<file path="config.mk">
export PLATFORM = ihp-sg13g2
export DESIGN_NAME = machine_timer_flat
export DESIGN_NICKNAME = d
export VERILOG_FILES = /design/src/rtl/machine_timer_pkg.sv /design/src/rtl/machine_timer_if.sv /design/src/rtl/machine_timer_prescaler.sv /design/src/rtl/machine_timer.sv /design/src/flat_wrapper.sv
export SDC_FILE = /design/constraint.sdc
export NUM_CORES = 1
export LEC_CHECK = 0
export ABC_AREA = 0
export BUFFER_PORTS_ARGS = -buffer_cell sg13g2_buf_1
export CORE_MARGIN = 18
export CORE_UTILIZATION = 60
export DETAILED_ROUTE_END_ITERATION = 7
export PLACE_DENSITY = 0.83
export SLEW_MARGIN = 40
export SYNTH_ARGS = -nofsm -noshare
export SYNTH_HDL_FRONTEND = slang
export SYNTH_SLANG_ARGS = --single-unit
export TNS_END_PERCENT = 1
</file>
<file path="constraint.sdc">
create_clock -name clk -period 5.1 [get_ports clk]
set_clock_uncertainty 0.1 [all_clocks]
set_input_delay 1.02 -clock clk [delete_from_list [all_inputs] [get_ports clk]]
set_output_delay 1.02 -clock clk [all_outputs]
set_load 0.02 [all_outputs]
</file>
<file path="src/rtl/machine_timer_pkg.sv">
// -----------------------------------------------------------------------------
// machine_timer_pkg
// Shared definitions for the machine timer register block: register offsets
// (word index taken from ram_addr[4:2]), CTRL field positions, reset values
// and the byte-lane merge helper used for partial writes.
// -----------------------------------------------------------------------------
package machine_timer_pkg;

    localparam int REG_W = 32;

    // Word offsets (byte offset >> 2)
    localparam logic [2:0] OFF_MTIME_LO    = 3'd0;  // 0x00
    localparam logic [2:0] OFF_MTIME_HI    = 3'd1;  // 0x04
    localparam logic [2:0] OFF_MTIMECMP_LO = 3'd2;  // 0x08
    localparam logic [2:0] OFF_MTIMECMP_HI = 3'd3;  // 0x0C
    localparam logic [2:0] OFF_CTRL        = 3'd4;  // 0x10
    localparam logic [2:0] OFF_MSIP        = 3'd5;  // 0x14 (optional)

    // CTRL fields
    localparam int CTRL_EN_BIT  = 0;
    localparam int CTRL_DIV_LSB = 8;
    localparam int CTRL_DIV_W   = 8;

    // Reset values
    localparam logic [63:0]           MTIME_RST    = 64'h0;
    localparam logic [63:0]           MTIMECMP_RST = 64'hFFFF_FFFF_FFFF_FFFF;
    localparam logic                  CTRL_EN_RST  = 1'b0;
    localparam logic [CTRL_DIV_W-1:0] CTRL_DIV_RST = '0;
    localparam logic                  MSIP_RST     = 1'b0;

    // Replace only the bytes whose select bit is set.
    function automatic logic [REG_W-1:0] merge_bytes(
        input logic [REG_W-1:0] old_val,
        input logic [REG_W-1:0] new_val,
        input logic [3:0]       sel
    );
        logic [REG_W-1:0] res;
        res = old_val;
        for (int b = 0; b < 4; b++) begin
            if (sel[b]) res[b*8 +: 8] = new_val[b*8 +: 8];
        end
        return res;
    endfunction

endpackage

</file>
<file path="src/rtl/machine_timer_if.sv">
// -----------------------------------------------------------------------------
// machine_timer_if
// Core data-bus connection to the machine timer.
//   ram_ce      : request strobe          ram_we      : 1 write / 0 read
//   ram_sel     : byte enables            ram_addr    : byte address
//   ram_data_in : write data              tmr_data    : registered read data
//   tmr_rvalid  : read data valid (one cycle after a selected read)
// Modports: master (core side), slave (timer side).
// -----------------------------------------------------------------------------
interface machine_timer_if #(
    parameter int WIDTH = 32
);
    logic             ram_ce;
    logic             ram_we;
    logic [3:0]       ram_sel;
    logic [WIDTH-1:0] ram_addr;
    logic [WIDTH-1:0] ram_data_in;
    logic [WIDTH-1:0] tmr_data;
    logic             tmr_rvalid;

    modport master (
        output ram_ce, ram_we, ram_sel, ram_addr, ram_data_in,
        input  tmr_data, tmr_rvalid
    );

    modport slave (
        input  ram_ce, ram_we, ram_sel, ram_addr, ram_data_in,
        output tmr_data, tmr_rvalid
    );
endinterface

</file>
<file path="src/rtl/machine_timer_prescaler.sv">
// -----------------------------------------------------------------------------
// machine_timer_prescaler
// Produces a one-cycle tick every DIV+1 cycles while enabled.
//   clk, rst_n : clock, asynchronous active-low reset
//   en         : prescaler enable; counter held at 0 while low
//   div        : divide value; 0 ticks every cycle
//   tick       : combinational tick (en && count == div)
// -----------------------------------------------------------------------------
module machine_timer_prescaler
    import machine_timer_pkg::*;
(
    input  logic                  clk,
    input  logic                  rst_n,
    input  logic                  en,
    input  logic [CTRL_DIV_W-1:0] div,
    output logic                  tick
);

    logic [CTRL_DIV_W-1:0] cnt_q;
    logic [CTRL_DIV_W-1:0] cnt_d;

    assign tick = en && (cnt_q == div);

    // If DIV is lowered below the current count, the counter runs up and
    // wraps through zero before the next tick.
    always_comb begin
        cnt_d = cnt_q;
        if (!en || tick) begin
            cnt_d = '0;
        end else begin
            cnt_d = cnt_q + CTRL_DIV_W'(1);
        end
    end

    always_ff @(posedge clk or negedge rst_n) begin
        if (!rst_n) begin
            cnt_q <= '0;
        end else begin
            cnt_q <= cnt_d;
        end
    end

endmodule

</file>
<file path="src/rtl/machine_timer.sv">
// -----------------------------------------------------------------------------
// machine_timer
// Memory-mapped 64-bit machine timer with compare interrupt.
//   clk, rst_n : clock, asynchronous active-low reset
//   bus        : machine_timer_if.slave (core data-bus request / read data)
//   irq_timer  : level interrupt, registered (mtime >= mtimecmp)
//   irq_sw     : software interrupt from MSIP bit0, registered
//                (only with MACHINE_TIMER_MSIP_EN defined)
// Register map (byte offset from BASE_ADDR):
//   0x00 MTIME_LO, 0x04 MTIME_HI, 0x08 MTIMECMP_LO, 0x0C MTIMECMP_HI,
//   0x10 CTRL (bit0 EN, bits[15:8] DIV), 0x14 MSIP (MACHINE_TIMER_MSIP_EN)
// The register map is 32 bits wide; WIDTH is expected to be 32.
// -----------------------------------------------------------------------------
module machine_timer
    import machine_timer_pkg::*;
#(
    parameter int          WIDTH     = 32,
    parameter logic [31:0] BASE_ADDR = 32'h0001_0000
) (
    input  logic           clk,
    input  logic           rst_n,
    machine_timer_if.slave bus,
    output logic           irq_timer
`ifdef MACHINE_TIMER_MSIP_EN
    ,
    output logic           irq_sw
`endif
);

    logic             sel_hit;
    logic [2:0]       off;
    logic             wr_en;
    logic             rd_en;
    logic             tick;
    logic             unused_addr_bits;

    logic [WIDTH-1:0] mtime_lo_q, mtime_lo_d;
    logic [WIDTH-1:0] mtime_hi_q, mtime_hi_d;
    logic [WIDTH-1:0] cmp_lo_q, cmp_lo_d;
    logic [WIDTH-1:0] cmp_hi_q, cmp_hi_d;
    logic             ctrl_en_q, ctrl_en_d;
    logic [CTRL_DIV_W-1:0] ctrl_div_q, ctrl_div_d;
    logic [2*WIDTH-1:0] mtime_inc;

    logic [WIDTH-1:0] rd_val;
    logic [WIDTH-1:0] tmr_data_q, tmr_data_d;
    logic             rvalid_q;
    logic             irq_q, irq_d;

`ifdef MACHINE_TIMER_MSIP_EN
    logic             msip_q, msip_d;
    logic             irq_sw_q;
`endif

    assign sel_hit = bus.ram_ce && (bus.ram_addr[31:5] == BASE_ADDR[31:5]);
    assign off     = bus.ram_addr[4:2];
    assign wr_en   = sel_hit && bus.ram_we;
    assign rd_en   = sel_hit && !bus.ram_we;
    assign unused_addr_bits = ^bus.ram_addr[1:0];

    machine_timer_prescaler u_prescaler (
        .clk   (clk),
        .rst_n (rst_n),
        .en    (ctrl_en_q),
        .div   (ctrl_div_q),
        .tick  (tick)
    );

    assign mtime_inc = {mtime_hi_q, mtime_lo_q} + (2*WIDTH)'(1);

    // Next-state for the register file. A bus write to either mtime half
    // replaces the tick for that cycle: the written half takes the merged
    // bytes and the other half keeps its pre-tick value.
    always_comb begin
        mtime_lo_d = mtime_lo_q;
        mtime_hi_d = mtime_hi_q;
        cmp_lo_d   = cmp_lo_q;
        cmp_hi_d   = cmp_hi_q;
        ctrl_en_d  = ctrl_en_q;
        ctrl_div_d = ctrl_div_q;
`ifdef MACHINE_TIMER_MSIP_EN
        msip_d     = msip_q;
`endif
        if (tick) begin
            {mtime_hi_d, mtime_lo_d} = mtime_inc;
        end
        if (wr_en) begin
            case (off)
                OFF_MTIME_LO: begin
                    mtime_lo_d = merge_bytes(mtime_lo_q, bus.ram_data_in, bus.ram_sel);
                    mtime_hi_d = mtime_hi_q;
                end
                OFF_MTIME_HI: begin
                    mtime_hi_d = merge_bytes(mtime_hi_q, bus.ram_data_in, bus.ram_sel);
                    mtime_lo_d = mtime_lo_q;
                end
                OFF_MTIMECMP_LO: cmp_lo_d = merge_bytes(cmp_lo_q, bus.ram_data_in, bus.ram_sel);
                OFF_MTIMECMP_HI: cmp_hi_d = merge_bytes(cmp_hi_q, bus.ram_data_in, bus.ram_sel);
                OFF_CTRL: begin
                    if (bus.ram_sel[0]) ctrl_en_d  = bus.ram_data_in[CTRL_EN_BIT];
                    if (bus.ram_sel[1]) ctrl_div_d = bus.ram_data_in[CTRL_DIV_LSB +: CTRL_DIV_W];
                end
`ifdef MACHINE_TIMER_MSIP_EN
                OFF_MSIP: begin
                    if (bus.ram_sel[0]) msip_d = bus.ram_data_in[0];
                end
`endif
                default: ;
            endcase
        end
    end

    // Read mux works on the current (pre-edge) register values.
    always_comb begin
        rd_val = '0;
        case (off)
            OFF_MTIME_LO:    rd_val = mtime_lo_q;
            OFF_MTIME_HI:    rd_val = mtime_hi_q;
            OFF_MTIMECMP_LO: rd_val = cmp_lo_q;
            OFF_MTIMECMP_HI: rd_val = cmp_hi_q;
            OFF_CTRL: begin
                rd_val[CTRL_EN_BIT]                    = ctrl_en_q;
                rd_val[CTRL_DIV_LSB +: CTRL_DIV_W]     = ctrl_div_q;
            end
`ifdef MACHINE_TIMER_MSIP_EN
            OFF_MSIP:        rd_val[0] = msip_q;
`endif
            default:         rd_val = '0;
        endcase
    end

    always_comb begin
        tmr_data_d = tmr_data_q;
        if (rd_en) tmr_data_d = rd_val;
        irq_d = ({mtime_hi_q, mtime_lo_q} >= {cmp_hi_q, cmp_lo_q});
    end

    always_ff @(posedge clk or negedge rst_n) begin
        if (!rst_n) begin
            {mtime_hi_q, mtime_lo_q} <= MTIME_RST;
            {cmp_hi_q, cmp_lo_q}     <= MTIMECMP_RST;
            ctrl_en_q                <= CTRL_EN_RST;
            ctrl_div_q               <= CTRL_DIV_RST;
            tmr_data_q               <= '0;
            rvalid_q                 <= 1'b0;
            irq_q                    <= 1'b0;
        end else begin
            mtime_lo_q <= mtime_lo_d;
            mtime_hi_q <= mtime_hi_d;
            cmp_lo_q   <= cmp_lo_d;
            cmp_hi_q   <= cmp_hi_d;
            ctrl_en_q  <= ctrl_en_d;
            ctrl_div_q <= ctrl_div_d;
            tmr_data_q <= tmr_data_d;
            rvalid_q   <= rd_en;
            irq_q      <= irq_d;
        end
    end

`ifdef MACHINE_TIMER_MSIP_EN
    always_ff @(posedge clk or negedge rst_n) begin
        if (!rst_n) begin
            msip_q   <= MSIP_RST;
            irq_sw_q <= 1'b0;
        end else begin
            msip_q   <= msip_d;
            irq_sw_q <= msip_q;
        end
    end

    assign irq_sw = irq_sw_q;
`endif

    assign bus.tmr_data   = tmr_data_q;
    assign bus.tmr_rvalid = rvalid_q;
    assign irq_timer      = irq_q;

endmodule

</file>
<file path="src/flat_wrapper.sv">
// flat-port wrapper written by rule: the top's interface ports become plain ports
module machine_timer_flat import machine_timer_pkg::*;
#(
    parameter int          WIDTH     = 32,
    parameter logic [31:0] BASE_ADDR = 32'h0001_0000
)
  (clk, rst_n, irq_timer, bus_ram_ce, bus_ram_we, bus_ram_sel, bus_ram_addr, bus_ram_data_in, bus_tmr_data, bus_tmr_rvalid);
  machine_timer_if #(.WIDTH(WIDTH)) bus_i ();
  input  logic clk;
  input  logic rst_n;
  output logic irq_timer;
  input wire logic [$bits(bus_i.ram_ce)-1:0] bus_ram_ce;
  input wire logic [$bits(bus_i.ram_we)-1:0] bus_ram_we;
  input wire logic [$bits(bus_i.ram_sel)-1:0] bus_ram_sel;
  input wire logic [$bits(bus_i.ram_addr)-1:0] bus_ram_addr;
  input wire logic [$bits(bus_i.ram_data_in)-1:0] bus_ram_data_in;
  output wire logic [$bits(bus_i.tmr_data)-1:0] bus_tmr_data;
  output wire logic [$bits(bus_i.tmr_rvalid)-1:0] bus_tmr_rvalid;
  assign bus_i.ram_ce = bus_ram_ce;
  assign bus_i.ram_we = bus_ram_we;
  assign bus_i.ram_sel = bus_ram_sel;
  assign bus_i.ram_addr = bus_ram_addr;
  assign bus_i.ram_data_in = bus_ram_data_in;
  assign bus_tmr_data = bus_i.tmr_data;
  assign bus_tmr_rvalid = bus_i.tmr_rvalid;
  machine_timer #(.WIDTH(WIDTH), .BASE_ADDR(BASE_ADDR)) u_core (.clk(clk), .rst_n(rst_n), .bus(bus_i), .irq_timer(irq_timer));
endmodule
</file>
<file path="ihp-sg13g2_excerpts/config.mk">
# From ihp-sg13g2/config.mk (excerpt)
# A value set with ?= is a default, which the design's own settings replace.
export DONT_USE_CELLS += \
sg13g2_lgcp_1 \
sg13g2_sighold \
sg13g2_slgcp_1 \
sg13g2_dfrbp_2
export IO_PLACER_V ?= Metal2
export IO_PLACER_H ?= Metal3
export CORE_MARGIN ?= 17.5
export PLACE_DENSITY ?= 0.65
export MIN_ROUTING_LAYER    ?= Metal2
export MAX_ROUTING_LAYER    ?= Metal5
</file>
<file path="ihp-sg13g2_excerpts/tech.lef">
# From ihp-sg13g2/lef/sg13g2_tech.lef (excerpt)
LAYER Metal2
  TYPE ROUTING ;
  DIRECTION VERTICAL ;
  PITCH 0.48 ;
  WIDTH 0.20 ;
END Metal2
LAYER Metal3
  TYPE ROUTING ;
  DIRECTION HORIZONTAL ;
  PITCH 0.42 ;
  WIDTH 0.20 ;
END Metal3
LAYER Metal4
  TYPE ROUTING ;
  DIRECTION VERTICAL ;
  PITCH 0.48 ;
  WIDTH 0.20 ;
END Metal4
LAYER Metal5
  TYPE ROUTING ;
  DIRECTION HORIZONTAL ;
  PITCH 0.42 ;
  WIDTH 0.20 ;
END Metal5
# From ihp-sg13g2/lef/sg13g2_stdcell.lef (excerpt)
SITE CoreSite
  CLASS CORE ;
  SIZE 0.48 BY 3.78 ;
END CoreSite
</file>
<file path="ihp-sg13g2_excerpts/setRC.tcl">
# From ihp-sg13g2/setRC.tcl (excerpt)
# Resistance in kohm and capacitance in pF, per um of wire. Final timing uses extracted values instead.
set_layer_rc -layer Metal2 -resistance 2.53519E-03 -capacitance 1.69121E-04
set_layer_rc -layer Metal3 -resistance 1.54329E-03 -capacitance 1.82832E-04
set_layer_rc -layer Metal4 -resistance 6.31424E-04 -capacitance 1.66454E-04
set_layer_rc -layer Metal5 -resistance 6.84051E-04 -capacitance 8.57431E-05
set_wire_rc -signal -resistance 2.07259E-03 -capacitance 1.73072E-04
set_wire_rc -clock -resistance 2.48603E-03 -capacitance 1.44812E-04
</file>
<file path="ihp-sg13g2_excerpts/cells.lib">
/* An excerpt, not the whole library; the values are those that the flow read. It holds, for a
   selection of cell families, the type with the most total area after synthesis of the first run.
   Some cells of the worst setup path after layout of the first run are included. Some of that
   path's arcs have their delay table, in full. Further tables are examples, with their first few
   index points only. Everything else is left out. */
/* ihp-sg13g2/lib/sg13g2_stdcell_typ_1p20V_25C.lib */
library (sg13g2_stdcell_typ_1p20V_25C) {
  delay_model : table_lookup;
  capacitive_load_unit (1,pf);
  leakage_power_unit : "1pW";
  time_unit : "1ns";
  voltage_unit : "1V";
  input_threshold_pct_fall : 50;
  input_threshold_pct_rise : 50;
  nom_temperature : 25;
  nom_voltage : 1.2;
  output_threshold_pct_fall : 50;
  output_threshold_pct_rise : 50;
  slew_lower_threshold_pct_fall : 20;
  slew_lower_threshold_pct_rise : 20;
  slew_upper_threshold_pct_fall : 80;
  slew_upper_threshold_pct_rise : 80;
  operating_conditions (sg13g2_stdcell_typ_1p20V_25C) {
    process : 1;
    temperature : 25;
    voltage : 1.2;
  }
  lu_table_template (TIMING_DELAY_7x7ds1) {
    variable_1 : input_net_transition;
    variable_2 : total_output_net_capacitance;
  }
  power_lut_template (passive_POWER_7x1ds1) {
    variable_1 : input_transition_time;
  }
  cell (sg13g2_a21oi_1) {
    area : 9.072;
    cell_leakage_power : 114.477;
    pin (Y) {
      direction : "output";
      function : "!((A1*A2)+B1)";
    }
    pin (A1) {
      direction : "input";
      capacitance : 0.00301392;
    }
    pin (A2) {
      direction : "input";
      capacitance : 0.00304949;
    }
    pin (B1) {
      direction : "input";
      capacitance : 0.00287829;
    }
  }
  cell (sg13g2_dfrbpq_1) {
    area : 48.9888;
    cell_leakage_power : 510.516;
    pin (Q) {
      direction : "output";
      function : "IQ";
    }
    pin (CLK) {
      direction : "input";
      capacitance : 0.00276968;
      internal_power () {
        rise_power (passive_POWER_7x1ds1) {
          index_1 ("0.0186, 0.0966");
          values ( \
            "0.0110468, 0.0106605" \
          );
        }
      }
    }
    pin (D) {
      direction : "input";
      capacitance : 0.00141962;
    }
    pin (RESET_B) {
      direction : "input";
      capacitance : 0.00508666;
    }
    ff (IQ,IQN) {
      clear : "RESET_B'";
      clocked_on : "CLK";
      next_state : "D";
    }
  }
  cell (sg13g2_inv_1) {
    area : 5.4432;
    pin (Y) {
      direction : "output";
      function : "!(A)";
      timing () {
        related_pin : "A";
        timing_sense : negative_unate;
        timing_type : combinational;
        cell_rise (TIMING_DELAY_7x7ds1) {
          index_1 ("0.0186, 0.0966, 0.174, 0.3294, 0.6408, 1.263, 2.5074");
          index_2 ("0.001, 0.0234, 0.039, 0.0648, 0.108, 0.18, 0.3");
          values ( \
            "0.0205647, 0.0848969, 0.128137, 0.199515, 0.318905, 0.518173, 0.849492", \
            "0.0398334, 0.127379, 0.172342, 0.243951, 0.363448, 0.563548, 0.894211", \
            "0.0494593, 0.16103, 0.211237, 0.285953, 0.405855, 0.604919, 0.93662", \
            "0.06145, 0.213087, 0.276414, 0.363301, 0.491278, 0.693125, 1.02497", \
            "0.0755205, 0.288689, 0.374069, 0.487653, 0.64212, 0.86334, 1.20383", \
            "0.0904964, 0.386189, 0.508826, 0.663145, 0.869187, 1.1435, 1.52963", \
            "0.103076, 0.507299, 0.680755, 0.904929, 1.19043, 1.56201, 2.05537" \
          );
        }
      }
    }
    pin (A) {
      direction : "input";
      capacitance : 0.00286745;
    }
  }
  cell (sg13g2_nand2_1) {
    area : 7.2576;
    cell_leakage_power : 81.2456;
    pin (Y) {
      direction : "output";
      function : "!(A*B)";
      timing () {
        related_pin : "B";
        timing_sense : negative_unate;
        timing_type : combinational;
        cell_rise (TIMING_DELAY_7x7ds1) {
          index_1 ("0.0186, 0.0966, 0.174, 0.3294, 0.6408, 1.263, 2.5074");
          index_2 ("0.001, 0.0234, 0.039, 0.0648, 0.108, 0.18, 0.3");
          values ( \
            "0.0264791, 0.090237, 0.133536, 0.204924, 0.324401, 0.523744, 0.855106", \
            "0.0522366, 0.133473, 0.178013, 0.249646, 0.36911, 0.568743, 0.899858", \
            "0.0659379, 0.1681, 0.217453, 0.29175, 0.411651, 0.610547, 0.942475", \
            "0.0840519, 0.222351, 0.284003, 0.369849, 0.497313, 0.699015, 1.03054", \
            "0.106256, 0.301444, 0.384298, 0.495999, 0.649235, 0.869541, 1.20945", \
            "0.131124, 0.403961, 0.522651, 0.673976, 0.877915, 1.15026, 1.53505", \
            "0.154918, 0.530652, 0.699457, 0.919187, 1.20134, 1.57142, 2.06205" \
          );
        }
      }
    }
    pin (A) {
      direction : "input";
      capacitance : 0.00288593;
    }
    pin (B) {
      direction : "input";
      capacitance : 0.00297812;
    }
  }
  cell (sg13g2_nor2_1) {
    area : 7.2576;
    cell_leakage_power : 82.9235;
    pin (Y) {
      direction : "output";
      function : "!(A+B)";
    }
    pin (A) {
      direction : "input";
      capacitance : 0.00304068;
    }
    pin (B) {
      direction : "input";
      capacitance : 0.00291906;
    }
  }
  cell (sg13g2_o21ai_1) {
    area : 9.072;
    cell_leakage_power : 126.64;
    pin (Y) {
      direction : "output";
      function : "!((A1+A2)*B1)";
    }
    pin (A1) {
      direction : "input";
      capacitance : 0.00337155;
    }
    pin (A2) {
      direction : "input";
      capacitance : 0.0033406;
    }
    pin (B1) {
      direction : "input";
      capacitance : 0.00320963;
    }
  }
}
</file>
# Word-level counts from Yosys, hierarchy flattened
# Index checks and enable logic that the tools add are counted.
dict set report word_totals {
  in_bits 72
  ff_bits 179
}
dict set report op_classes {
  mux 15
  reduce_logical 26
  order_cmp 1
  add_sub_neg 2
  eq_ne 16
}
# op n
set op_table {}
lappend op_table {{$mux W32} 4}
lappend op_table {{$pmux W32 S2} 2}
lappend op_table {{$add A64 B1 Y64 const B} 1}
lappend op_table {{$ge A64 B64 Y1} 1}
lappend op_table {{$pmux W16 S4} 1}
lappend op_table {{$mux W8} 5}
lappend op_table {{$pmux W8 S5} 1}
lappend op_table {{$reduce_and A3 Y1} 10}
lappend op_table {{$pmux W7 S4} 1}
lappend op_table {{$eq A27 B12 Y1 const B} 1}
lappend op_table {{$ne A3 B3 Y1 const B} 8}
lappend op_table {{$reduce_and A2 Y1} 8}
lappend op_table {{$add A8 B1 Y8 const B} 1}
lappend op_table {{$eq A8 B8 Y1} 1}
lappend op_table {{$eq A3 B2 Y1 const B} 2}
lappend op_table {{$pmux W1 S5} 1}
lappend op_table {{$logic_and A1 B1 Y1} 4}
lappend op_table {{$ne A2 B2 Y1 const B} 2}
lappend op_table {{$eq A3 B1 Y1 const B} 1}
lappend op_table {{$eq A3 B3 Y1 const B} 1}
lappend op_table {{$logic_not A3 Y1} 1}
lappend op_table {{$logic_not A1 Y1} 2}
lappend op_table {{$logic_or A1 B1 Y1} 1}

# Depth between registers and ports, before layout
# Gate-level depths: netlist of the first run.
dict set report depth {
  depth_word 5
  depth_mapped 11
}

# Cells and area by module
# Synthesis of the first run repeated with hierarchy kept, for this count alone.
dict set report unflattened {
  cells_unflattened 1405
  area_unflattened_um2 20411.5
}
# mod instances seq_area_each_um2 area_per_inst_um2 cells_per_inst
set by_module_without_submodules {}
lappend by_module_without_submodules {machine_timer 1 8377.1 19629.5 1362}
lappend by_module_without_submodules {machine_timer_prescaler 1 391.9 782.0 43}

# Worst setup path after synthesis of the first run
# OpenSTA, ideal clock, no wires.
dict set report synth_path {
  kind {input -> register}
  from {input port bus_ram_addr[6]}
  to {register u_core.mtime_lo_q[14]}
  setup_time_ns 0.139
  t_required_ns 4.861
  n_path_buf 3
  arrival_time_ns 2.228
  setup_slack_ns 2.633
  cell_stages 9
  cell_sequence {nor4_1 nand4_1 nor4_2 buf_8 nand2_1 buf_4 buf_1 a21o_1 a221oi_1}
}
dict set report synth_between {
  elab_chain_len 5
  elab_cells_between_ends 7
  cone_classes {eq/ne: 3; mux: 1; reduce/logical: 3}
}
# element line_no
set synth_rtl {}
lappend synth_rtl {{from (decl)} flat_wrapper.sv:15} ;# input wire logic [$bits(bus_i.ram_addr)-1:0] bus_ram_addr;
lappend synth_rtl {{$eq A27 B12 Y1 *} machine_timer.sv:55} ;# assign sel_hit = bus.ram_ce && (bus.ram_addr[31:5] == BASE_ADDR[31:5]);
lappend synth_rtl {{$logic_and A1 B1 Y1 *} machine_timer.sv:55}
lappend synth_rtl {{$logic_and A1 B1 Y1 *} machine_timer.sv:57} ;# assign wr_en = sel_hit && bus.ram_we;
lappend synth_rtl {{$ne A3 B3 Y1 (no line) / $ne A2 B2 Y1 (equally long branches)} --}
lappend synth_rtl {{$reduce_and A2 Y1 (no line)} --}
lappend synth_rtl {{to (signal assigned)} machine_timer.sv:148} ;# mtime_lo_q <= mtime_lo_d;
lappend synth_rtl {{to (decl)} machine_timer.sv:37} ;# logic [WIDTH-1:0] mtime_lo_q, mtime_lo_d;
# Every way passes the cells marked *; elsewhere a longest branch is shown, timed or not.
# A chain may end at the register's enable or synchronous reset.

# Worst setup path after layout of the first run
dict set report layout_path {
  from {input port bus_ram_addr[4]}
  to {register u_core.cmp_lo_q[24]}
}
dict set report layout_between {
  elab_chain_len 2
}
# element line_no
set layout_rtl {}
lappend layout_rtl {{$eq A3 B2 Y1} machine_timer.sv:88} ;# case (off)
lappend layout_rtl {{$reduce_and A3 Y1 (no line)} --}
lappend layout_rtl {{to (signal assigned)} machine_timer.sv:150} ;# cmp_lo_q <= cmp_lo_d;
lappend layout_rtl {{to (decl)} machine_timer.sv:39} ;# logic [WIDTH-1:0] cmp_lo_q, cmp_lo_d;
# Every way passes these cells.

# The excerpt's cells in the synthesized netlist of the first run
# lib_cell n area_um2
set synth_cell_usage {}
lappend synth_cell_usage {dfrbpq_1 179 8769.0}
lappend synth_cell_usage {o21ai_1 187 1696.5}
lappend synth_cell_usage {nand2_1 146 1059.6}
lappend synth_cell_usage {a21oi_1 99 898.1}
lappend synth_cell_usage {nor2_1 118 856.4}
lappend synth_cell_usage {inv_1 70 381.0}
lappend synth_cell_usage {{types not in the excerpt (31)} 657 7594.9}
lappend synth_cell_usage {total 1456 21255.5}

# Cell delays on the worst setup path of the routed design of the first run
# Loads are pin plus wire capacitance. Wire resistance can move a delay away from a plain table lookup.
dict set report layout_path_start {
  kind {input -> register}
  input_arrival_ns 1.0200
}
# lib_cell arc edge_in_out input_wire_delay_ns input_slew_ns load_pF arc_delay_ns
set layout_path_arcs {}
lappend layout_path_arcs {buf_1 {A -> X} {fall -> fall} 0.0001 0.0002 0.0250 0.1032}
lappend layout_path_arcs {inv_1 {A -> Y} {fall -> rise} 0.0002 0.0835 0.0142 0.0857}
lappend layout_path_arcs {nand3b_1 {B -> Y} {rise -> fall} 0.0001 0.0748 0.0644 0.4589}
lappend layout_path_arcs {inv_1 {A -> Y} {fall -> rise} 0.0037 0.5413 0.0693 0.4623}
lappend layout_path_arcs {and2_1 {B -> X} {rise -> rise} 0.0019 0.3712 0.0537 0.3170}
lappend layout_path_arcs {nand2_1 {B -> Y} {rise -> fall} 0.0003 0.2250 0.0176 0.1784}
lappend layout_path_arcs {buf_1 {A -> X} {fall -> fall} 0.0003 0.1364 0.0337 0.1759}
lappend layout_path_arcs {buf_1 {A -> X} {fall -> fall} 0.0006 0.1105 0.0316 0.1642}
lappend layout_path_arcs {nand2_1 {B -> Y} {fall -> rise} 0.0003 0.1039 0.0056 0.0708}
lappend layout_path_arcs {o21ai_1 {B1 -> Y} {rise -> fall} 0.0000 0.0510 0.0031 0.0488}
dict set report layout_capture {
  arrival_time_ns 3.0926
  t_required_ns 5.2497
  setup_slack_ns 2.1570
}

==> impl_metrics.csv, run 1 <==
group,metric,value,unit
synth,synth_area,21300,um^2
layout,multi_input_area,10500,um^2
grt,grt_antenna_before_repair,0,
synth,post_synth.cell_area_avg,14.6,um^2
synth,syn_inst,1456,
sta,period_share,57.7,%
clock_tree,ctsResizeCount,0,
clock_tree,path_clk_slew,0.03,ns
critical_path,cp.required,5.25,ns
sta,max-slew-margin-rel,72.9,%
synth,syn_nets,1528,
layout,drive_above_1_share,3.94,%
detailed_routing,drt_iter0_markers,978,
place,gp_congestion,0.510,
outcome,violations,"max-fanout violations",
sta,tns,0,ns
floorplanning,die_area,50300,um^2
critical_path,cp-start-kind,"input pin",
power,ir_drop,8710,uV
critical_path,cp_top_family,"simple AND/OR/NAND/NOR gates",
floorplanning,rows,49,
synth,yosys_warnings,1,
layout,nNetsFinal,1660,
layout,layout_commonest_cell,"buf_1",
clock_tree,cts_max_path_buffers,3,
detailed_routing,antenna_left,0,
layout,seqCellArea,8770,um^2
synth,ys_types,37,
floorplanning,fp.dieW,224,um
sta,drv_slew,0,
critical_path,rr_worst_depth,6,
floorplanning,start_util,61.2,%
critical_path,cp_slowest_cell,"nand3b_1",
sta,worst_slew_pin_slew,0.680,ns
sta,clock.fmax,0.340,GHz
clock_tree,ctsHoldBuffers,0,
sta,holdWs,0.194,ns
critical_path,r2r_start,"u_core.mtime_lo_q[27]",
critical_path,crit_path_end_kind,"register",
power,power_density,147,nW/um^2
floorplanning,tapCellCount,0,
detailed_routing,via_per_inst,7.24,
detailed_routing,wl_per_cell,30.7,um
place,post-dp-hpwl,37.8,mm
synth,ys_seq_elements,179,
synth,seq_area_frac_synth,41.3,%
grt,grt_pass1_wl,75.4,mm
synth,synthTopCellsByArea,"dfrbpq_1, o21ai_1, nand2_1",
clock_tree,cts_tree,"done",
floorplanning,io_pins,106,
power,leakage,870,nW
clock_tree,clk_latency,0.37,ns
detailed_routing,drt-total-wl,49.1,mm
critical_path,path_max_fanout,8,
sta,setup_viol,0,
grt,grt_use_total,12.6,%
layout,fill_cells,1704,
sta,min_period,2.94,ns
detailed_routing,vias,11600,
critical_path,crit_buf_inv,5,
sta,hold_viol,0,
synth,synth_top_area_cell,"dfrbpq_1",
place,port-buffer-count,103,
outcome,status,"finished with violations",
detailed_routing,drcViolationCount,0,
critical_path,worst-path-stages,10,
critical_path,path_cells,"buf_1, inv_1, nand3b_1, inv_1, and2_1, nand2_1, buf_1, buf_1, nand2_1, o21ai_1",
critical_path,worstPathArrival,3.09,ns
critical_path,crit_type,"in -> reg",
critical_path,critPathLaunch,"bus_ram_addr[4]",
clock_tree,cts_buffers,49,
layout,area_growth,8.02,%
grt,overflow,0,
clock_tree,cts_sinks,179,
grt,grt_max_degree,17,
min_path,hold-path-cell-count,2,
sta,rsz0062_at_grt,"false",
clock_tree,cts_setup_buffers,0,
run,cap_violations,0,
min_path,holdCritPathClass,"reg -> reg",
critical_path,max_stage_delay,0.46,ns
min_path,min_from,"u_core.cmp_hi_q[4]",
detailed_routing,drt-pass1-iter-count,5,
synth,synth-main-ff-cell,"dfrbpq_1",
synth,netlist.area_leader.share,41.3,%
floorplanning,core,34800,um^2
sta,drv_fanout,1,
grt,grt_pass1_vias,10800,
layout,layout_common_cells,"buf_1, o21ai_1, dfrbpq_1",
critical_path,critPathMostFrequentCell,"buf_1",
floorplanning,dieHeight,224,um
clock_tree,ctsHtreeMaxLevel,5,
clock_tree,cts-root-buf,"buf_8",
layout,antenna_cells,0,
cells by family after synthesis:
kind of cell / after synthesis / share of synthesized area (%)
AND/OR/NAND/NOR: 579 / 24.8
AO/OA/AOI/OAI: 402 / 19.0
buffers and inverters: 231 / 9.46
flip-flops: 179 / 41.3
XOR/XNOR: 45 / 3.07
multiplexers: 20 / 2.36
per-layer routing:
metal / wire, um / up-vias / track usage (%)
Metal1: - / 5566 / -
Metal2: 23000 / 5346 / 31.8
Metal3: 21700 / 640 / 19.6
Metal4: 4110 / 25 / 0.469
Metal5: 220 / - / 0.0614
worst register-to-register path, stage by stage (launching register included):
cell,delay (ns)
dfrbpq_1,0.28
and4_1,0.22
nand4_1,0.57
nor3_2,0.43
nand3_1,0.35
or4_1,0.25
nand3_1,0.05
per-stage QoR:
step	util [%]	setup WS (ns)	total power [mW]	instances	cell area [um^2]
global placement	61.5	1.91	1.97	1537	21400
detailed placement	61.5	1.84	1.98	1537	21400
global route	66.1	2.03	3.44	1599	23000
finish	66.1	2.16	3.37	1599	23000
floorplan	-	2.63	1.92	1456	21300
CTS	66.1	2.23	3.37	1599	23000
Yosys cell counts (2+ instances only):
cell / n
o21ai_1: 187
dfrbpq_1: 179
nand2_1: 146
nor2_1: 118
a21oi_1: 99
buf_1: 83
inv_1: 70
a22oi_1: 54
nand3_1: 51
buf_2: 50
nand4_1: 43
a221oi_1: 42
nor3_1: 42
nor4_1: 31
and2_1: 26
xnor2_1: 25
or2_1: 22
a21o_1: 20
xor2_1: 20
nand2b_1: 19
or4_1: 17
buf_8: 15
nand3b_1: 14
mux2_1: 13
and4_1: 12
buf_4: 12
nor2b_1: 12
and3_1: 11
mux4_1: 7
nor4_2: 6
or3_1: 3
nor3_2: 2
final cells by class:
cell class | instances | share of cell area, %
Clock buffer | 49 | 6.55
Clock inverter | 13 | 0.308
Inverter | 70 | 1.66
Multi-Input combinational cell | 1046 | 45.6
Sequential cell | 179 | 38.2
Timing Repair Buffer | 242 | 7.66
final timing paths:
check                                             end  slack (ns)
worst min-delay path               u_core.cmp_hi_q[4]        0.19
worst min register to register     u_core.cmp_hi_q[4]        0.19
max in group asynchronous         u_core.cmp_lo_q[31]        2.84
min in group asynchronous         u_core.cmp_lo_q[13]        0.89
worst max-delay path              u_core.cmp_lo_q[24]        2.16
worst max register to register  u_core.mtime_hi_q[13]        2.73
report_power, final:
group | switching [mW] | total (mW) | internal, mW
Sequential | 0.0000000369 | 1.86 | 1.86
Clock | 0.467 | 1.41 | 0.938
Combinational | 0.0646 | 0.0950 | 0.0303
Total | 0.531 | 3.37 | 2.83
state kept, by name, summed over array words and instances (netlist names), 8 cells and up:
| register | count |
|---|---|
| u_core.cmp_hi_q | 32 |
| u_core.bus.tmr_data | 32 |
| u_core.ctrl_div_q | 8 |
| u_core.mtime_lo_q | 32 |
| u_core.u_prescaler.cnt_q | 8 |
| u_core.cmp_lo_q | 32 |
| u_core.mtime_hi_q | 32 |
Note: power is estimated with default switching activity, not from simulation.
==> run 2, diff against run 1 <==
==> constraint.sdc (replaced) <==
create_clock -name clk -period 2.84 [get_ports clk]
set_clock_uncertainty 0.1 [all_clocks]
set_input_delay 0.568 -clock clk [delete_from_list [all_inputs] [get_ports clk]]
set_output_delay 0.568 -clock clk [all_outputs]
set_load 0.02 [all_outputs]
==> impl_metrics.csv, run 2 (synthesis gave the netlist of run 1 again) <==
group,metric,value,unit
outcome,status,"finished with violations",
outcome,violations,"max-fanout violations",
detailed_routing,via_per_inst,7.29,
place,place_area,21600,um^2
power,leakage,860,nW
detailed_routing,vias,11800,
floorplanning,dieHeight,224,um
grt,grt_pass1_wl,77.4,mm
place,gp_congestion,0.511,
detailed_routing,drt-pass1-iter-count,5,
min_path,min_from,"u_core.cmp_hi_q[4]",
layout,post-route-util,66.7,%
clock_tree,path_clk_slew,0.03,ns
critical_path,worstPathArrival,2.45,ns
sta,holdWs,0.196,ns
layout,antenna_cells,0,
sta,tns,0,ns
power,ir_drop,6680,uV
layout,layout_commonest_cell,"buf_1",
grt,grt_antenna_before_repair,0,
clock_tree,cts-root-buf,"buf_8",
critical_path,crit_path_end_kind,"register",
sta,min_period,2.31,ns
layout,fill_cells,1674,
critical_path,critPathLaunch,"bus_ram_addr[2]",
critical_path,path_max_fanout,8,
clock_tree,clk_latency,0.38,ns
critical_path,cp.required,2.98,ns
run,cap_violations,0,
sta,drv_fanout,1,
floorplanning,core,34800,um^2
min_path,holdCritPathClass,"reg -> reg",
place,placedCellCount,1560,
sta,worst_slew_pin_slew,0.589,ns
detailed_routing,drcViolationCount,0,
floorplanning,io_pins,106,
floorplanning,fp.dieW,224,um
grt,grt_use_total,13.0,%
floorplanning,start_util,61.2,%
clock_tree,ctsHoldBuffers,0,
place,post-dp-hpwl,38.1,mm
power,power_density,260,nW/um^2
layout,drive_above_1_share,4.50,%
layout,seqCellArea,8770,um^2
layout,finalInstanceArea,23200,um^2
place,port-buffer-count,103,
sta,clock.fmax,0.433,GHz
grt,grt_max_degree,17,
critical_path,crit_type,"in -> reg",
critical_path,cp-start-kind,"input pin",
detailed_routing,wl_per_cell,30.9,um
floorplanning,die_area,50300,um^2
clock_tree,cts_setup_buffers,0,
sta,drv_slew,0,
detailed_routing,antenna_left,0,
layout,fin_cells,1622,
grt,overflow,0,
clock_tree,cts_buffers,49,
sta,rsz0062_at_grt,"false",
clock_tree,ctsResizeCount,0,
floorplanning,rows,49,
clock_tree,cts_tree,"done",
grt,grt_pass1_vias,11100,
sta,max-slew-margin-rel,76.5,%
layout,layout_common_cells,"buf_1, o21ai_1, dfrbpq_1",
layout,area_growth,9.12,%
detailed_routing,drt_iter0_markers,1076,
critical_path,r2r_start,"u_core.mtime_lo_q[3]",
floorplanning,tapCellCount,0,
clock_tree,ctsHtreeMaxLevel,5,
clock_tree,cts_sinks,179,
sta,setup_viol,0,
detailed_routing,drt-total-wl,50.1,mm
sta,hold_viol,0,
sta,period_share,81.3,%
layout,nNetsFinal,1683,
clock_tree,cts_max_path_buffers,3,
layout,multi_input_area,10500,um^2
## run 2: changes by cell type in the layout (fill, tap and decap cells not counted)
cell / previous run / this run
buf_1: 240 / 253
buf_2: 2 / 8
buf_4: 0 / 1
buf_8: 33 / 36
## run 2: per-stage QoR
stage	power, mW	setup slack [ns]
4_1_cts	6.05	0.627
2_1_floorplan	3.44	0.825
3_3_place_gp	3.54	0.253
3_5_place_dp	3.55	0.242
5_1_grt	6.17	0.419
6_report	6.04	0.532
## run 2: final cells by class
class / count / share of cell area [%]
Inverter: 70 / 1.64
Clock buffer: 49 / 6.48
Clock inverter: 13 / 0.305
Sequential cell: 179 / 37.8
Timing Repair Buffer: 265 / 8.60
Multi-Input combinational cell: 1046 / 45.2
## run 2: routing by layer
metal   wire (um)  track usage, %
Metal2      23300            32.1
Metal3      22200            20.3
Metal4       4400           0.764
Metal5        236          0.0614
## run 2: final timing paths
| check | end | slack, ns | cells past startpoint |
|---|---|---|---|
| max in group asynchronous | u_core.cmp_hi_q[29] | 1.42 | 4 |
| max | u_core.mtime_lo_q[10] | 0.53 | 9 |
| min in group asynchronous | u_core.cmp_hi_q[11] | 0.50 | 1 |
| max reg2reg | u_core.mtime_hi_q[7] | 0.61 | 7 |
| min reg2reg | u_core.cmp_hi_q[4] | 0.20 | 2 |
| min | u_core.cmp_hi_q[4] | 0.20 | 2 |
## run 2: critical path: stages
cell and delay [ns]:
buf_1 0.17, nor2b_1 0.28, nor2b_1 0.43, nand2_2 0.28
buf_1 0.16, nand2_1 0.22, buf_1 0.18, o21ai_1 0.08
a21oi_1 0.08
## run 2: power by group
group	total (mW)	internal, mW	switching [mW]
clock	2.52	1.69	0.836
sequential	3.35	3.35	0.0000000658
combinational	0.172	0.0553	0.116
total	6.04	5.09	0.952
==> run 3, diff against run 2 <==
==> constraint.sdc (replaced) <==
create_clock -name clk -period 2.4 [get_ports clk]
set_clock_uncertainty 0.1 [all_clocks]
set_input_delay 0.48 -clock clk [delete_from_list [all_inputs] [get_ports clk]]
set_output_delay 0.48 -clock clk [all_outputs]
set_load 0.02 [all_outputs]
==> impl_metrics.csv, run 3 (synthesis gave the netlist of run 1 again) <==
group,metric,value,unit
sta,clock.fmax,0.433,GHz
detailed_routing,via_per_inst,7.22,
layout,finalInstanceArea,23300,um^2
place,pre_cts_ws,0.113,ns
min_path,holdCritPathClass,"reg -> reg",
floorplanning,tapCellCount,0,
power,power.share.sequential,55.4,%
floorplanning,rows,49,
power,intPower,6.02,mW
clock_tree,cts_tree,"done",
clock_tree,ctsHtreeMaxLevel,5,
critical_path,worstPathArrival,2.45,ns
place,port-buffer-count,103,
run,cap_violations,0,
clock_tree,cts-root-buf,"buf_8",
layout,area_growth,9.65,%
clock_tree,cts_sinks,179,
clock_tree,path_clk_slew,0.03,ns
floorplanning,io_pins,106,
detailed_routing,drt_iter0_markers,1060,
layout,fill_cells,1744,
critical_path,r2r_start,"u_core.mtime_lo_q[3]",
grt,grt_pass1_vias,11100,
critical_path,rr_worst_depth,7,
floorplanning,fp.dieW,224,um
place,place_area,21700,um^2
detailed_routing,wl_per_cell,30.7,um
clock_tree,ctsHoldBuffers,0,
min_path,hold-path-cell-count,2,
min_path,min_from,"u_core.cmp_lo_q[7]",
layout,layout_commonest_cell,"buf_1",
outcome,violations,"max-fanout violations",
power,pwr-share-clk,41.7,%
clock_tree,cts_max_path_buffers,3,
power,pwr-share-comb,2.9,%
clock_tree,clk_latency,0.37,ns
layout,drive_above_1_share,5.45,%
power,leakage,840,nW
floorplanning,die_area,50300,um^2
sta,hold_viol,0,
clock_tree,cts_buffers,49,
floorplanning,start_util,61.2,%
grt,grt_use_total,13.0,%
layout,post-route-util,67.0,%
floorplanning,core,34800,um^2
power,design_power_total,7.15,mW
sta,drv_slew,0,
layout,layout_common_cells,"buf_1, o21ai_1, dfrbpq_1",
sta,max-slew-margin-rel,79.0,%
power,p_switching,1.13,mW
power,power_density,307,nW/um^2
layout,nNetsFinal,1694,
sta,min_period,2.31,ns
sta,period_share,96.2,%
place,post-dp-hpwl,38.5,mm
detailed_routing,antenna_left,0,
detailed_routing,drcViolationCount,0,
floorplanning,dieHeight,224,um
grt,grt_antenna_before_repair,0,
detailed_routing,vias,11800,
critical_path,cp.required,2.54,ns
detailed_routing,drt-total-wl,50.2,mm
critical_path,cp-start-kind,"register",
sta,rsz0062_at_grt,"false",
sta,worst_slew_pin_slew,0.528,ns
critical_path,critPathLaunch,"u_core.mtime_lo_q[3]",
place,gp_congestion,0.511,
sta,drv_fanout,1,
sta,setup_slack,0.0902,ns
grt,grt_pass1_wl,76.8,mm
critical_path,path_max_fanout,8,
critical_path,crit_type,"reg -> reg",
layout,antenna_cells,0,
grt,grt_max_degree,17,
sta,tns,0,ns
power,ir_drop,9520,uV
power,p_sw_share,15.8,%
outcome,status,"finished with violations",
detailed_routing,drt-pass1-iter-count,5,
sta,setup_viol,0,
critical_path,crit_path_end_kind,"register",
grt,overflow,0,
## run 3: cell types whose count changed in the layout (fill, tap and decap cells not counted), sizes merged
| cell | delta |
|---|---|
| buf | +11 |
## run 3: power by group through the flow
stage	Combinational (mW)	Clock, mW	Sequential, mW
finish	0.208	2.98	3.96
floorplan	0.0751	0	4.00
global route	0.225	3.13	3.96
CTS	0.206	2.99	3.96
detailed placement	0.204	0	4.00
global placement	0.201	0	4.00
## run 3: worst paths after layout
path / endpoint / slack, ns
max: u_core.mtime_hi_q[23] / 0.09
min: u_core.cmp_lo_q[7] / 0.19
max reg2reg: u_core.mtime_hi_q[23] / 0.09
min reg2reg: u_core.cmp_lo_q[7] / 0.19
max in group asynchronous: u_core.mtime_hi_q[10] / 1.20
min in group asynchronous: u_core.ctrl_div_q[7] / 0.56
## run 3: repair_timing
action / in CTS / in global routing
resized for setup: 0 / 0
setup buffers: 0 / 1
endpoints found under the setup margin: 0 / 3
## run 3: per-layer routing
| layer | wire [um] | GRT usage, % |
|---|---|---|
| Metal5 | 292 | 0.143 |
| Metal4 | 4500 | 0.954 |
| Metal2 | 23600 | 32.2 |
| Metal3 | 21800 | 20.0 |
## run 3: layout make-up
type                            count  area (um^2)  area share (%)
Clock inverter                     13         70.8           0.304
Sequential cell                   179         8770            37.6
Clock buffer                       49         1500            6.45
Timing Repair Buffer              276         2100            9.03
Inverter                           70          381            1.63
Multi-Input combinational cell   1046        10500            45.0
## run 3: critical path, stage by stage (launching register included)
cell and delay (ns):
dfrbpq_1 0.28, nand4_1 0.37, nor2_1 0.30, nand4_1 0.33, nor4_2 0.30, nand4_1 0.28
o21ai_1 0.15, a22oi_1 0.08
## run 3: metrics by stage
step,cells,hold WS (ns)
after floorplan,1456,0.163
after global placement,1570,0.173
after detailed placement,1570,0.177
after CTS,1632,0.184
after global routing,1633,0.195
final,1633,0.192
